<file path="src/rtl/chime_scheduler.sv">
// Arbitrates one music player between alarm, chime, key-tone and manual requests with pre-emption and queueing.
// Start asserts 3 edges after a request rise is sampled when idle; every output is a register.
module chime_scheduler #(
    parameter int          CLK_FREQ = 50_000_000,
    parameter int          MSC_N    = 5,
    parameter logic [15:0] ALM_MS   = 16'd30000,
    parameter logic [15:0] CHM_MS   = 16'd2000,
    parameter logic [15:0] KEY_MS   = 16'd100,
    parameter logic [15:0] MAN_MS   = 16'd60000
) (
    input  logic             sysclk,
    input  logic             rst,
    input  logic             req_alarm,
    input  logic             req_chime,
    input  logic             req_key,
    input  logic             req_man,
    input  logic [2:0]       song_sel,
    input  logic [9:0]       vol_user,
    input  logic             stop,
    output logic [MSC_N-1:0] start,
    output logic [9:0]       volume,
    output logic             busy,
    output logic [1:0]       active_src,
    output logic             done
);

    localparam int DIV = CLK_FREQ / 1000;
    localparam int PW  = (DIV > 1) ? $clog2(DIV) : 1;
    localparam logic [PW-1:0]    PS_LAST  = PW'(DIV - 1);
    localparam logic [MSC_N-1:0] SONG_ALM = MSC_N'(1);
    localparam logic [MSC_N-1:0] SONG_CHM = MSC_N'(2);
    localparam logic [MSC_N-1:0] SONG_KEY = MSC_N'(4);

    typedef enum logic [1:0] {
        IDLE = 2'd0,
        LOAD = 2'd1,
        PLAY = 2'd2
    } state_t;

    state_t           state_q, state_d;
    logic [3:0]       req_q, req_p_q;
    logic [3:0]       pend_q, pend_d;
    logic [1:0]       src_q, src_d;
    logic [MSC_N-1:0] song_q, song_d;
    logic [9:0]       vol_lat_q, vol_lat_d;
    logic [15:0]      dur_q, dur_d;
    logic [PW-1:0]    ps_q, ps_d;
    logic [15:0]      ms_q, ms_d;
    logic [MSC_N-1:0] start_q, start_d;
    logic [9:0]       volume_q, volume_d;
    logic             busy_q, busy_d;
    logic             done_q, done_d;

    logic [3:0]       evt;
    logic [3:0]       pend_set;
    logic [3:0]       pend_clr;
    logic             any_pend;
    logic [1:0]       hi_src;
    logic             tick;
    logic [MSC_N-1:0] man_oh;
    int               man_idx;

    // Bit order everywhere is priority order: 3 alarm, 2 chime, 1 key, 0 manual.
    assign evt      = req_q & ~req_p_q;
    assign any_pend = |pend_q;
    assign tick     = (ps_q == PS_LAST);

    always_comb begin
        hi_src = 2'd0;
        if (pend_q[3]) begin
            hi_src = 2'd3;
        end else if (pend_q[2]) begin
            hi_src = 2'd2;
        end else if (pend_q[1]) begin
            hi_src = 2'd1;
        end
    end

    always_comb begin
        man_oh  = '0;
        man_idx = (int'(song_sel) >= MSC_N) ? (MSC_N - 1) : int'(song_sel);
        for (int i = 0; i < MSC_N; i++) begin
            man_oh[i] = (i == man_idx);
        end
    end

    always_comb begin
        state_d   = state_q;
        pend_clr  = '0;
        src_d     = src_q;
        song_d    = song_q;
        vol_lat_d = vol_lat_q;
        dur_d     = dur_q;
        ps_d      = ps_q;
        ms_d      = ms_q;
        done_d    = 1'b0;

        case (state_q)
            IDLE: begin
                if (any_pend) begin
                    src_d            = hi_src;
                    pend_clr[hi_src] = 1'b1;
                    vol_lat_d        = vol_user;
                    state_d          = LOAD;
                    case (hi_src)
                        2'd3: begin
                            song_d    = SONG_ALM;
                            vol_lat_d = 10'h3FF;
                            dur_d     = ALM_MS;
                        end
                        2'd2: begin
                            song_d = SONG_CHM;
                            dur_d  = CHM_MS;
                        end
                        2'd1: begin
                            song_d = SONG_KEY;
                            dur_d  = KEY_MS;
                        end
                        default: begin
                            song_d = man_oh;
                            dur_d  = MAN_MS;
                        end
                    endcase
                end
            end
            LOAD: begin
                ps_d    = '0;
                ms_d    = '0;
                state_d = PLAY;
            end
            PLAY: begin
                // A strictly higher pending source kills the current sound; it is not re-queued.
                if (any_pend && (hi_src > src_q)) begin
                    state_d = IDLE;
                end else if (tick) begin
                    ps_d = '0;
                    ms_d = ms_q + 16'd1;
                    if (ms_q == dur_q - 16'd1) begin
                        state_d = IDLE;
                        done_d  = 1'b1;
                    end
                end else begin
                    ps_d = ps_q + PW'(1);
                end
            end
            default: begin
                state_d = IDLE;
            end
        endcase

        if (stop) begin
            state_d = IDLE;
            done_d  = 1'b0;
        end

        pend_set = evt;
        if (state_q != IDLE) begin
            pend_set[1] = 1'b0;
        end
        pend_d = stop ? 4'b0000 : ((pend_q & ~pend_clr) | pend_set);

        start_d  = (state_d == PLAY) ? song_d : '0;
        volume_d = (state_d == PLAY) ? vol_lat_d : 10'h000;
        busy_d   = (state_d != IDLE);
    end

    always_ff @(posedge sysclk or posedge rst) begin
        if (rst) begin
            state_q   <= IDLE;
            req_q     <= '0;
            req_p_q   <= '0;
            pend_q    <= '0;
            src_q     <= '0;
            song_q    <= '0;
            vol_lat_q <= '0;
            dur_q     <= '0;
            ps_q      <= '0;
            ms_q      <= '0;
            start_q   <= '0;
            volume_q  <= '0;
            busy_q    <= 1'b0;
            done_q    <= 1'b0;
        end else begin
            state_q   <= state_d;
            req_q     <= {req_alarm, req_chime, req_key, req_man};
            req_p_q   <= req_q;
            pend_q    <= pend_d;
            src_q     <= src_d;
            song_q    <= song_d;
            vol_lat_q <= vol_lat_d;
            dur_q     <= dur_d;
            ps_q      <= ps_d;
            ms_q      <= ms_d;
            start_q   <= start_d;
            volume_q  <= volume_d;
            busy_q    <= busy_d;
            done_q    <= done_d;
        end
    end

    assign start      = start_q;
    assign volume     = volume_q;
    assign busy       = busy_q;
    assign active_src = src_q;
    assign done       = done_q;

endmodule

</file>
<file path="config.mk">
export PLATFORM = ihp-sg13g2
export DESIGN_NAME = chime_scheduler
export DESIGN_NICKNAME = d
export VERILOG_FILES = /design/src/rtl/chime_scheduler.sv
export SDC_FILE = /design/constraint.sdc
export NUM_CORES = 1
export LEC_CHECK = 0
export BUFFER_PORTS_ARGS = -buffer_cell sg13g2_buf_2
export CAP_MARGIN = 20
export CORE_ASPECT_RATIO = 0.5
export CORE_MARGIN = 20
export CORE_UTILIZATION = 45
export CTS_CLUSTER_DIAMETER = 40
export DETAILED_ROUTE_END_ITERATION = 8
export GPL_TIMING_DRIVEN = 0
export PLACE_DENSITY = 0.63
export SYNTH_ARGS = -nofsm -noshare
export SYNTH_HDL_FRONTEND = slang
export SYNTH_SLANG_ARGS = --single-unit
</file>
<file path="constraint.sdc">
create_clock -name sysclk -period 1.9 [get_ports sysclk]
set_clock_uncertainty 0.05 [all_clocks]
set_input_delay 0.095 -clock sysclk [delete_from_list [all_inputs] [get_ports sysclk]]
set_output_delay 0.095 -clock sysclk [all_outputs]
set_load 0.01 [all_outputs]
</file>
== Yosys cells after proc, flatten, opt, wreduce, memory -nomap -nowiden ==
Index checks and enable logic that the tools add are counted.
W data, S select, Z words.

* Register bits after elaboration: 96
* Latch bits: 0
* Bits in writable memories: 0
* Bits in read-only memories: 0
* Bits of input ports: 20
* Output and inout bits: 19
* Logic and storage cells: 87
* Memories: 0

* Add/subtract/negate cells: 3
* $mul: 0
* Divide/modulo/power cells: 0
* $lt $le $gt $ge: 4
* Eq/ne operators: 14
* Shift operators: 0
* Muxes and demuxes: 36
* Bitwise logic cells: 5
* Reduce and logical (&&, ||, !) cells: 11

{| class="wikitable"
|+ Operators by type and width
! operator !! count
|-
| $mux W16 || 4
|-
| $pmux W16 S2 || 2
|-
| $pmux W16 S3 || 1
|-
| $mux W10 || 4
|-
| $add A16 B1 Y16 const B || 2
|-
| $logic_not A32 Y1 || 1
|-
| $eq A16 B16 Y1 || 1
|-
| $eq A16 B16 Y1 const B || 1
|-
| $sub A16 B1 Y16 const B || 1
|-
| $mux W5 || 3
|-
| $pmux W5 S3 || 1
|-
| $mux W2 || 7
|-
| $mux W4 || 3
|-
| $and A4 B4 Y4 || 2
|-
| $eq A2 B2 Y1 const B || 4
|-
| $mux W1 || 8
|-
| $not A4 Y4 || 2
|-
| $eq A2 B3 Y1 const A || 2
|-
| $pmux W2 S3 || 1
|-
| $reduce_bool A2 Y1 || 3
|-
| $eq A2 B1 Y1 const B || 2
|-
| $ne A2 B2 Y1 const B || 2
|-
| $or A4 B4 Y4 || 1
|-
| $reduce_and A2 Y1 || 2
|-
| 12 further kinds || 13
|}

== Longest topological paths before layout ==
Gate-level depths: netlist of run 1.

* Depth in word-level cells: 13
* Depth in mapped cells: 10
* Gate-level depth less buffers: 6

== Worst setup path before layout of run 1 ==
OpenSTA, ideal clock, no wires.

* Path type: register -> register
* From: reg dur_q[2]
* To: reg volume_q[2] (netlist: volume[2])
* Setup time: 130 ps
* Arrival time: 1,357 ps
* Required time: 1,720 ps
* Path slack: 364 ps
* Cell stages (with the launch flop): 10
* Path buffers: 3
* Period minus slack after synthesis: 1,536 ps
* Cell sequence: dfrbpq_1 > buf_8 > or4_1 > buf_4 > o21ai_1 > nand4_1 > or4_1 > nor4_2 > buf_8 > nor3_2

* Cells in the longest elaborated chain, start to end: 9

{| class="wikitable"
|+ RTL lines
! item !! RTL line !! source
|-
| start, declared || 46 || <nowiki>logic [15:0] dur_q, dur_d;</nowiki>
|-
| start signal, assigned || 191 || <nowiki>dur_q <= dur_d;</nowiki>
|-
| $sub A16 B1 Y16 || 138 || <nowiki>if (ms_q == dur_q - 16'd1) begin</nowiki>
|-
| $eq A16 B16 Y1 || 138 ||
|-
| $mux W2 || 138 ||
|-
| $mux W2 || 135 || <nowiki>end else if (tick) begin</nowiki>
|-
| $mux W2 || 133 || <nowiki>if (any_pend && (hi_src > src_q)) begin</nowiki>
|-
| $pmux W2 S3 || 98 || <nowiki>case (state_q)</nowiki>
|-
| $mux W2 || 151 || <nowiki>if (stop) begin</nowiki>
|-
| $eq A2 B2 Y1 || 163 || <nowiki>volume_d = (state_d == PLAY) ? vol_lat_d : 10'h000;</nowiki>
|-
| $mux W10 || 163 ||
|-
| via volume_d[2] || 50 || <nowiki>logic [9:0] volume_q, volume_d;</nowiki>
|-
| end signal, assigned || 195 || <nowiki>volume_q <= volume_d;</nowiki>
|-
| end, declared || 50 ||
|}

The timed path passes the listed nets, and every way through them passes these cells.
A chain may end at the register's enable or synchronous reset.

== Final worst setup path of run 1 ==
* From: reg dur_q[2]
* To: reg volume_q[3] (netlist: volume[3])

The elaborated chain is that of the path after synthesis.

==> qor.txt, run 1 <==
Via-to-Cell Ratio -> 6.09
Rows -> 24
final instance area -> 10100 µm²
Core ar. -> 17400 µm²
clock share of power -> 33.7%
clock slew at reported path FFs -> 30 ps
Mean Syn Cell Area -> 16.4 µm²
via count -> 3791
Crit Path Class -> flip-flop to flip-flop
largest net degree at the start of global routing -> 17
hold path startpoint -> song_sel[1]
share of cells above drive strength 1 -> 16.1%
cell taking the most area after synthesis -> dfrbpq_1
DIE AREA -> 31700 µm²
peak supply drop -> 19.1 mV
hold crit path type -> primary input to flip-flop
clock sink total -> 88
Worst Hold Path Cells -> 4
Internal Power -> 4.41 mW
Critical Path Start Type -> flip-flop
number of remaining DRC errors -> 0
Reg power frac -> 52.1%
GPL Wtd Cong -> 0.500
Initial DRT Pass Iterations -> 4
Comb power frac -> 14.2%
Detailed Place HPWL -> 11.3 mm
Syn. warnings -> 1
Total Routing Usage GR -> 6.85%
drt wl/cell -> 25.2 µm
Area Overhead vs Synth -> 20.7%
Num CTS Buffers -> 17
max-fanout violation count -> 1
violated checks -> fanout limit
first-pass GRT wire length -> 25.0 mm
total wire length after detailed routing -> 15.7 mm
Sw Pwr -> 1.10 mW
syn nets -> 527
post-synthesis sequential area ratio -> 51.7%
Cell Pwr Density -> 548 nW/µm²
commonest cells after routing, fill and taps aside -> dfrbpq_1 (88), inv_1 (63), buf_2 (55), buf_1 (55), nor2_1 (40)
Worst R2R End -> volume[3]$_DFF_PP0_
Initial Util -> 47.8%
mapped cell area -> 8330 µm²
Worst EP required -> 2030 ps
Worst R2R Start -> dur_q[2]$_DFFE_PP0P_
R2R depth -> 12
Setup crit end kind -> flip-flop
die width -> 232 µm
die extent in y -> 136 µm
max-cap viol count -> 0
I/O pins -> 39
register bit count reported by yosys -> 88
Leak -> 532 nW
Area contributors post-synth -> dfrbpq_1 (52%), o21ai_1 (4.2%), a21oi_1 (3.9%)
TritonCTS clock tree -> done
antenna cell count -> 0
crit share post-route -> 95.9%
RSZ-0062 raised after global routing -> false
Max Clk Rate -> 549 MHz
most common flop cell mapped by yosys -> dfrbpq_1
Netlist cell types -> 35
Slew Limit Headroom -> 86.5%
Final ANT Viol Nets -> 0
critical path arrival -> 1950 ps
internal reg-to-reg setup slack -> 80 ps
hold endpoint -> song_q[0]$_DFF_PP0_
Synth Instances -> 507
# nets final -> 636
Clock Latency Late Sink -> 300 ps
number of max-slew violations in the final report -> 0
Overflow after GRT -> 0
total chip power -> 5.52 mW
Root Buffer -> buf_8
status -> complete, but fails checks
setup violators final -> 0
Tightest Pin Transition -> 338 ps
H-tree lvl count -> 4
vias in the first global route -> 3951
tap cells -> 0
Final Hold Violating Endpoints -> 0
Switching Fraction -> 20.0%
port buffer count -> 37
clk buf depth -> 2
initial antenna violation count -> 0
minimum clock period -> 1820 ps
most common cell after layout, fill and taps aside -> dfrbpq_1
Post-DP Area -> 8900 µm²
post-synth top area share -> 51.7%
Initial DRC Count -> 246
CP max FO -> 8
## per-stage QoR
step / cells / hold WS (ps) / utilization [%] / setup WS, ps / TNS [ps]
floorplan: 507 / 77.2 / - / 25.7 / 0
global placement: 544 / 136 / 49.8 / -656 / -55470
detailed placement: 576 / 136 / 51.1 / -420 / -3630
CTS: 623 / 7.51 / 57.5 / 22.5 / 0
global route: 622 / 33.7 / 57.7 / 8.46 / 0
finish: 622 / 27.9 / 57.7 / 78.2 / 0
## power groups by stage
stage / clock [mW] / sequential, mW / combinational, mW
after floorplan: 0 / 2.89 / 0.517
after global placement: 0 / 2.90 / 0.697
after detailed placement: 0 / 2.89 / 0.743
after CTS: 1.89 / 2.87 / 0.772
after global routing: 1.96 / 2.89 / 0.870
final: 1.86 / 2.87 / 0.781
## cells in the mapped netlist, types with 7 or more instances
cell / number
a21o_1: 8
nor3_2: 8
dfrbpq_1: 88
xnor2_1: 7
xor2_1: 13
nand2_1: 25
o21ai_1: 39
buf_1: 30
inv_1: 55
nor2b_1: 12
nor2_1: 40
and4_1: 9
buf_2: 8
nand3_1: 15
a21oi_1: 36
nor3_1: 16
and2_1: 7
nand4_1: 15
nand2b_1: 9
a22oi_1: 20
## worst max-delay path, stage by stage (launching register included)
cell and delay [ps]:
dfrbpq_1 180, buf_8 80, buf_2 110, or4_1 210, buf_4 100, o21ai_1 90, nand4_1 120, or4_1 280
nor4_2 150, buf_2 130, buf_8 80, buf_8 90, nor3_2 40
## worst max-delay path by stage
stage / slack [ps] / start / cells after the start / end
after floorplan: 30 / rst / 1 / active_src[0]$_DFFE_PP0P_
after global placement: -660 / rst / 2 / volume[8]$_DFF_PP0_
after detailed placement: -420 / dur_q[7]$_DFFE_PP0P_ / 10 / volume[5]$_DFF_PP0_
after CTS: 20 / dur_q[2]$_DFFE_PP0P_ / 12 / volume[1]$_DFF_PP0_
after global routing: 8 / pend_q[2]$_DFF_PP0_ / 11 / volume[1]$_DFF_PP0_
final: 80 / dur_q[2]$_DFFE_PP0P_ / 12 / volume[3]$_DFF_PP0_
## registers in the layout (all words and copies together), names as in the netlist, 5 cells and up
signal / count
dur_q: 8
ms_q: 16
ps_q: 16
song_q: 5
start: 5
vol_lat_q: 10
volume: 10
## what timing repair did
action	CTS	global route
hold buffers	16	0
setup buffers	6	0
endpoints found under the hold margin	26	0
setup endpoints to repair	16	36
gates resized for setup	4	12
pin swaps	2	2
## per-layer routing
metal / wire length (µm) / GRT usage, % / vias up
Metal1: - / - / 2013
Metal4: 297 / 0 / 0
Metal3: 6950 / 10.8 / 57
Metal2: 8410 / 17.6 / 1721
Metal5: 0 / 0 / -
## logic make-up (layout without fill, tap and decap cells)
| kind of cell | count (synthesis) | after routing | synth area share (%) |
|---|---|---|---|
| multiplexers | 4 | 4 | 0.871 |
| XOR/XNOR | 20 | 20 | 3.48 |
| AND/OR/NAND/NOR | 189 | 189 | 22.3 |
| AO/OA/AOI/OAI | 106 | 106 | 12.5 |
| buffers and inverters | 100 | 215 | 9.10 |
| flip-flops | 88 | 88 | 51.7 |
## layout make-up
class	instances	area, µm²
Clock buffer	17	749
Sequential cell	88	4310
Inverter	55	299
Buffer	45	459
Fill cell	906	7360
Timing Repair Buffer	90	907
Multi-Input combinational cell	319	3290
Clock inverter	8	43.5
Power figures use the tool's default switching activity.
==> inputs of run 2 (changes only) <==
--- a/config.mk
+++ b/config.mk
@@ -13,6 +13,7 @@
 export CTS_CLUSTER_DIAMETER = 40
 export DETAILED_ROUTE_END_ITERATION = 8
 export GPL_TIMING_DRIVEN = 0
+export MAX_ROUTING_LAYER = Metal4
 export PLACE_DENSITY = 0.63
 export SYNTH_ARGS = -nofsm -noshare
 export SYNTH_HDL_FRONTEND = slang
==> constraint.sdc (replaced) <==
create_clock -name sysclk -period 1.9 [get_ports sysclk]
set_clock_uncertainty 0.05 [all_clocks]
set_input_delay 0.095 -clock sysclk [delete_from_list [all_inputs] [get_ports sysclk]]
set_output_delay 0.095 -clock sysclk [all_outputs]
set_load 0.05 [all_outputs]
==> run 2 against run 1 <==
The flow still finishes with violations (fanout limit). Critical path type unchanged. Highest routed layer unchanged. Worst setup slack got worse by 2.4 ps. Routed wire length decreased by 0.14%. Design area is essentially flat.
==> qor.txt, run 2 (synthesis results as in run 1) <==
Metal4 Track Usage GR -> 0.0724% (+0.072 points)
TritonCTS clock tree -> done
Sw Pwr -> 1.17 mW (+6.4%)
# fillers -> 905 (-0.11%)
Cell Pwr Density -> 555 nW/µm² (+1.3%)
register area -> 4310 µm² (unchanged)
crit share post-route -> 96.0% (+0.13 points)
Crit Path Class -> flip-flop to flip-flop
# nets final -> 636 (unchanged)
Slew Limit Headroom -> 86.9% (+0.44 points)
GPL Wtd Cong -> 0.617 (+23%)
I/O pins -> 39 (unchanged)
minimum clock period -> 1820 ps (+2.44 ps)
Root Buffer -> buf_8
Overflow after GRT -> 0 (unchanged)
CP max FO -> 8 (unchanged)
Worst R2R Start -> dur_q[2]$_DFFE_PP0P_
port buffer count -> 37 (unchanged)
Clock Latency Late Sink -> 300 ps (about the same)
clock slew at reported path FFs -> 30 ps (about the same)
Critical Path Start Type -> flip-flop
Metal2 usage -> 17.3% (-0.26 points)
hold crit path type -> primary input to flip-flop
via count -> 3809 (+0.47%)
setup violators final -> 0 (unchanged)
internal reg-to-reg setup slack -> 80 ps (about the same)
R2R depth -> 12 (unchanged)
Metal4 wire len -> 350 µm (+18%)
vias in the first global route -> 3978 (+0.68%)
peak supply drop -> 19.1 mV (about the same)
Num CTS Buffers -> 17 (unchanged)
tap cells -> 0 (unchanged)
Tightest Pin Transition -> 327 ps (-11.0 ps)
Core ar. -> 17400 µm² (unchanged)
drt wl/cell -> 25.1 µm (-0.14%)
violated checks -> fanout limit
Initial Util -> 47.8% (unchanged)
Worst R2R End -> volume[7]$_DFF_PP0_
Detailed Place HPWL -> 11.3 mm (unchanged)
min setup slack post-route -> 75.8 ps (-2.44 ps)
Max Clk Rate -> 548 MHz (-0.13%)
Via-to-Cell Ratio -> 6.12 (+0.47%)
Leak -> 532 nW (about the same)
Worst EP required -> 2030 ps (about the same)
hold path startpoint -> song_sel[1]
Rows -> 24 (unchanged)
max-fanout violation count -> 1 (unchanged)
total chip power -> 5.59 mW (+1.3%)
Area Overhead vs Synth -> 20.7% (about the same)
clock share of power -> 33.3% (-0.4 points)
Switching Fraction -> 21.0% (+0.99 points)
WL Metal2 -> 8.34 mm (-0.80%)
commonest cells after routing, fill and taps aside -> dfrbpq_1 (88), inv_1 (63), buf_2 (55), buf_1 (55)
largest net degree at the start of global routing -> 17 (unchanged)
final std cells w/o fill -> 622 (unchanged)
antenna cell count -> 0 (unchanged)
critical path arrival -> 1950 ps (about the same)
Initial DRC Count -> 212 (-14%)
Setup crit end kind -> flip-flop
GRT Max-Usage Layer -> Metal2
Internal Power -> 4.42 mW (about the same)
share of cells above drive strength 1 -> 16.2% (+0.16 points)
Comb power frac -> 15.3% (+1.1 points)
first-pass GRT wire length -> 25.1 mm (+0.20%)
dpl cells -> 576 (unchanged)
Total Routing Usage GR -> 9.55% (+2.7 points)
Final Hold Violating Endpoints -> 0 (unchanged)
status -> complete, but fails checks
multi-input logic area -> 3290 µm² (+0.11%)
Largest regs -> ms_q: 16 flops, ps_q: 16 flops
Final ANT Viol Nets -> 0 (unchanged)
max-cap viol count -> 0 (unchanged)
hold endpoint -> song_q[0]$_DFF_PP0_
number of remaining DRC errors -> 0 (unchanged)
Initial DRT Pass Iterations -> 4 (unchanged)
DR WL Metal3 -> 6.94 mm (-0.13%)
clock sink total -> 88 (unchanged)
H-tree lvl count -> 4 (unchanged)
number of max-slew violations in the final report -> 0 (unchanged)
most common cell after layout, fill and taps aside -> dfrbpq_1
Worst Hold Path Cells -> 4 (unchanged)
die width -> 232 µm (unchanged)
DIE AREA -> 31700 µm² (unchanged)
pre-CTS setup slack -> -420 ps (unchanged)
clk buf depth -> 2 (unchanged)
Reg power frac -> 51.4% (-0.7 points)
RSZ-0062 raised after global routing -> false
die extent in y -> 136 µm (unchanged)
global routing usage on Metal3 -> 10.8% (+0.043 points)
initial antenna violation count -> 0 (unchanged)
total wire length after detailed routing -> 15.6 mm (-0.14%)
[run 2: worst max path at each step]
stage / from / slack (ps) / end
finish: dur_q[2]$_DFFE_PP0P_ / 80 / volume[7]$_DFF_PP0_
global route: dur_q[2]$_DFFE_PP0P_ / 9 / volume[6]$_DFF_PP0_
detailed placement: dur_q[7]$_DFFE_PP0P_ / -420 / volume[5]$_DFF_PP0_
floorplan: rst / 30 / active_src[0]$_DFFE_PP0P_
CTS: dur_q[2]$_DFFE_PP0P_ / 20 / volume[1]$_DFF_PP0_
global placement: rst / -660 / volume[8]$_DFF_PP0_
[run 2: stage by stage]
step           hold slack, ps  area, µm²  setup TNS (ps)  utilization, %
2_1_floorplan            77.2       8330               0               -
3_3_place_gp              136       8670          -55470            49.8
3_5_place_dp              136       8900           -3630            51.1
4_1_cts                  7.51      10000               0            57.5
5_1_grt                  35.0      10100               0            57.8
6_report                 26.2      10100               0            57.8
[run 2: final cells by class]
type                       instances  area share (%)
buffer                            45            4.56
inverter                          55            2.98
sequential                        88            42.8
clock buffer                      17            7.45
clock inverter                     8           0.433
multi-input combinational        319            32.7
timing repair buffer              90            9.02
[run 2: what timing repair did]
item,in CTS,in global routing
hold endpoints to repair,26,0
pin swaps,2,2
hold buffers,16,0
gates resized for setup,4,13
endpoints found under the setup margin,16,36
setup buffers,6,0
[run 2: metal layers]
layer   share of wire, %  vias up
Metal1                 -     2009
Metal2                53     1735
Metal3                44       65
Metal4               2.2        0
Metal5                 0        -
[run 2: power by group through the flow]
stage | clock, mW | combinational [mW] | sequential (mW)
6_report | 1.86 | 0.852 | 2.87
5_1_grt | 1.96 | 0.943 | 2.89
4_1_cts | 1.89 | 0.844 | 2.87
3_5_place_dp | 0 | 0.815 | 2.89
3_3_place_gp | 0 | 0.769 | 2.90
2_1_floorplan | 0 | 0.529 | 2.95
[run 2: critical path, stage by stage (launching register included)]
cell and delay (ps):
dfrbpq_1 180, buf_8 80, buf_2 110, or4_1 210, buf_4 100, o21ai_1 90
nand4_1 120, or4_1 280, nor4_2 160, buf_2 130, buf_8 80, buf_8 90
nor3_2 40
==> inputs of run 3 (changes only) <==
--- a/config.mk
+++ b/config.mk
@@ -5,6 +5,7 @@
 export SDC_FILE = /design/constraint.sdc
 export NUM_CORES = 1
 export LEC_CHECK = 0
+export ABC_AREA = 1
 export BUFFER_PORTS_ARGS = -buffer_cell sg13g2_buf_2
 export CAP_MARGIN = 20
 export CORE_ASPECT_RATIO = 0.5
@@ -14,7 +15,7 @@
 export DETAILED_ROUTE_END_ITERATION = 8
 export GPL_TIMING_DRIVEN = 0
 export MAX_ROUTING_LAYER = Metal4
-export PLACE_DENSITY = 0.63
+export PLACE_DENSITY = 0.64
 export SYNTH_ARGS = -nofsm -noshare
 export SYNTH_HDL_FRONTEND = slang
 export SYNTH_SLANG_ARGS = --single-unit
==> run 3 against run 2 <==
The flow still finishes with violations (fanout limit). First-iteration DRC count decreased by 32%. Worst setup slack improved by 100 ps. Via count decreased by 13%. Routed wire length fell by 17%. Combinational power decreased by 11%. Final cell count down 8.0%. Sequential share of layout area up 5.2 points. Synthesized cell count shrank 8.5%. Largest power group unchanged.
==> qor.txt, run 3 <==
Area Overhead vs Synth -> 22.9%
mapped cell area -> 7300 µm² (-12%)
port buffer count -> 38 (+2.7%)
Leak -> 476 nW (-11%)
Final Hold Violating Endpoints -> 0 (unchanged)
Final ANT Viol Nets -> 0 (unchanged)
peak supply drop -> 82.5 mV (+330%)
Rows -> 23 (-4.2%)
Area contributors post-synth -> dfrbpq_1 (59%), nand2_1 (8.1%), inv_1 (6.0%)
I/O pins -> 39 (unchanged)
setup violators final -> 0 (unchanged)
Root Buffer -> buf_8
largest net degree at the start of global routing -> 17 (unchanged)
Core ar. -> 15600 µm² (-10%)
Top delay family on crit path -> simple AND/OR/NAND/NOR gates
initial antenna violation count -> 0 (unchanged)
cell taking the most area after synthesis -> dfrbpq_1
max-cap viol count -> 0 (unchanged)
clock slew at reported path FFs -> 30 ps (about the same)
Tightest Pin Transition -> 254 ps (-73.0 ps)
DIE AREA -> 28600 µm² (-9.6%)
# fillers -> 818 (-9.6%)
Max Clk Rate -> 580 MHz (+5.8%)
clk buf depth -> 2 (unchanged)
total negative slack -> 0 ps (unchanged)
Initial DRT Pass Iterations -> 4 (unchanged)
Finished Core Util -> 57.5% (-0.30 points)
Overflow after GRT -> 0 (unchanged)
die extent in y -> 130 µm (-4.5%)
post-synthesis sequential area ratio -> 59.1% (+7.3 points)
post-synth top area share -> 59.1% (+7.3 points)
minimum clock period -> 1720 ps (-99.6 ps)
Cell Pwr Density -> 618 nW/µm² (+11%)
Largest regs -> ms_q: 16 flops, ps_q: 16 flops
Metal4 wire len -> 111 µm (-68%)
die width -> 220 µm (-5.3%)
top-count cell post-synth -> dfrbpq_1
critical-path cell with the highest stage delay -> dfrbpq_1
DR WL Metal3 -> 6.00 mm (-14%)
drt wl/cell -> 22.7 µm (-9.7%)
Total Routing Usage GR -> 8.66% (-0.90 points)
syn nets -> 484 (-8.2%)
Syn. warnings -> 1 (unchanged)
Buf/Inv on CP -> 3 (-3)
Commonest cells post-synth -> dfrbpq_1 (88), inv_1 (81), nand2_1 (81)
number of max-slew violations in the final report -> 0 (unchanged)
Synth Instances -> 464 (-8.5%)
Netlist cell types -> 23 (-34%)
Detailed Place HPWL -> 9.53 mm (-15%)
number of remaining DRC errors -> 0 (unchanged)
register bit count reported by yosys -> 88 (unchanged)
antenna cell count -> 0 (unchanged)
multi-input logic area -> 2500 µm² (-24%)
most common cell after layout, fill and taps aside -> inv_1
WL Metal2 -> 6.88 mm (-18%)
final std cells w/o fill -> 572 (-8.0%)
first-pass GRT wire length -> 20.8 mm (-17%)
via count -> 3298 (-13%)
max-fanout violation count -> 1 (unchanged)
status -> complete, but fails checks
total wire length after detailed routing -> 13.0 mm (-17%)
Most common cell on crit path -> inv_1
Initial Util -> 46.8% (-1.1 points)
violated checks -> fanout limit
Critical Path Max Stage Delay -> 210 ps (-70 ps)
dpl cells -> 523 (-9.2%)
hold crit path type -> primary input to async pin
Setup crit end kind -> flip-flop
total chip power -> 5.55 mW (-0.73%)
tap cells -> 0 (unchanged)
critical path, cell by cell -> nor2_1 -> inv_1 -> a21oi_1 -> nand2_1 -> nand2_2 -> inv_1 -> nor2_2 -> inv_1 -> nor2_2 -> nand3_1 -> a221oi_1
Via-to-Cell Ratio -> 5.77 (-5.8%)
Num CTS Buffers -> 17 (unchanged)
clock sink total -> 88 (unchanged)
vias in the first global route -> 3336 (-16%)
critical path arrival -> 1830 ps (-120 ps)
# nets final -> 586 (-7.9%)
Mean Syn Cell Area -> 15.7 µm² (-4.3%)
CP max FO -> 6 (-2)
register area -> 4310 µm² (about the same)
TritonCTS clock tree -> done
Crit Path Class -> flip-flop to flip-flop
GPL Wtd Cong -> 0.635 (+2.9%)
Worst EP required -> 2010 ps (-20 ps)
share of cells above drive strength 1 -> 13.6% (-2.6 points)
Critical Path Start Type -> flip-flop
commonest cells after routing, fill and taps aside -> inv_1 (88), dfrbpq_1 (87), nand2_1 (79)
Slew Limit Headroom -> 89.9% (+2.9 points)
Initial DRC Count -> 144 (-32%)
H-tree lvl count -> 4 (unchanged)
most common flop cell mapped by yosys -> dfrbpq_1
Clock Latency Late Sink -> 300 ps (about the same)
crit share post-route -> 90.8% (-5.2 points)
[run 3: logic make-up (layout without fill, tap and decap cells)]
| logic type | after synthesis | count (layout) | share of synthesized area (%) |
|---|---|---|---|
| simple gates | 217 | 217 | 24.2 |
| xor+xnor | 2 | 2 | 0.398 |
| buf+inv | 88 | 196 | 6.96 |
| flops | 88 | 88 | 59.1 |
| compound gates | 69 | 69 | 9.32 |
[run 3: timing repair]
| action | CTS | global route |
|---|---|---|
| gates resized for setup | 3 | 9 |
| hold buffers | 19 | 0 |
| setup endpoints to repair | 9 | 27 |
| hold endpoints to repair | 34 | 0 |
| setup buffers | 2 | 3 |
| pin swaps | 0 | 1 |
[run 3: routing by layer]
| layer | up-vias | global-route usage, % | share of wire [%] |
|---|---|---|---|
| Metal2 | 1503 | 14.9 | 53 |
| Metal3 | 34 | 10.5 | 46 |
| Metal5 | - | - | 0 |
| Metal1 | 1761 | - | - |
| Metal4 | 0 | 0 | 0.85 |
[run 3: worst min-delay path: stages]
cell and delay (ps):
buf_2 60, inv_1 60, buf_1 130
[run 3: power by group]
group	internal, mW	switching [mW]	total, mW
Sequential	2.85	0.0797	2.93
Clock	1.27	0.584	1.86
Combinational	0.291	0.467	0.758
[run 3: area by class of cell]
type / instances / share of cell area, %
plain buffers: 6 / 0.668
clock buffers: 17 / 8.36
clock inverters: 8 / 0.486
inverters: 82 / 5.02
multi-input cells: 288 / 27.9
flip-flops and latches: 88 / 48.1
repair buffers: 83 / 9.51
[run 3: final timing paths]
check	startpoint	to	slack [ps]	cells past startpoint
worst min register to register	req_q[2]$_DFF_PP0_	req_p_q[2]$_DFF_PP0_	160	0
worst min-delay path	rst	volume[3]$_DFF_PP0_	110	3
max in group asynchronous	rst	busy$_DFF_PP0_	1160	5
min in group sysclk	req_q[2]$_DFF_PP0_	req_p_q[2]$_DFF_PP0_	160	0
worst max-delay path	pend_q[3]$_DFF_PP0_	ps_q[11]$_DFFE_PP0P_	180	11
worst max register to register	pend_q[3]$_DFF_PP0_	ps_q[11]$_DFFE_PP0P_	180	11
[run 3: through the flow]
| step | hold slack [ps] | instance area, µm² | worst slack, ps |
|---|---|---|---|
| floorplan | 77.2 | 7300 | 25.7 |
| detailed placement | 136 | 7790 | -148 |
| CTS | 123 | 8920 | 21.5 |
| global placement | 137 | 7640 | -609 |
| global route | 141 | 8970 | -1.43 |
| finish | 115 | 8970 | 175 |
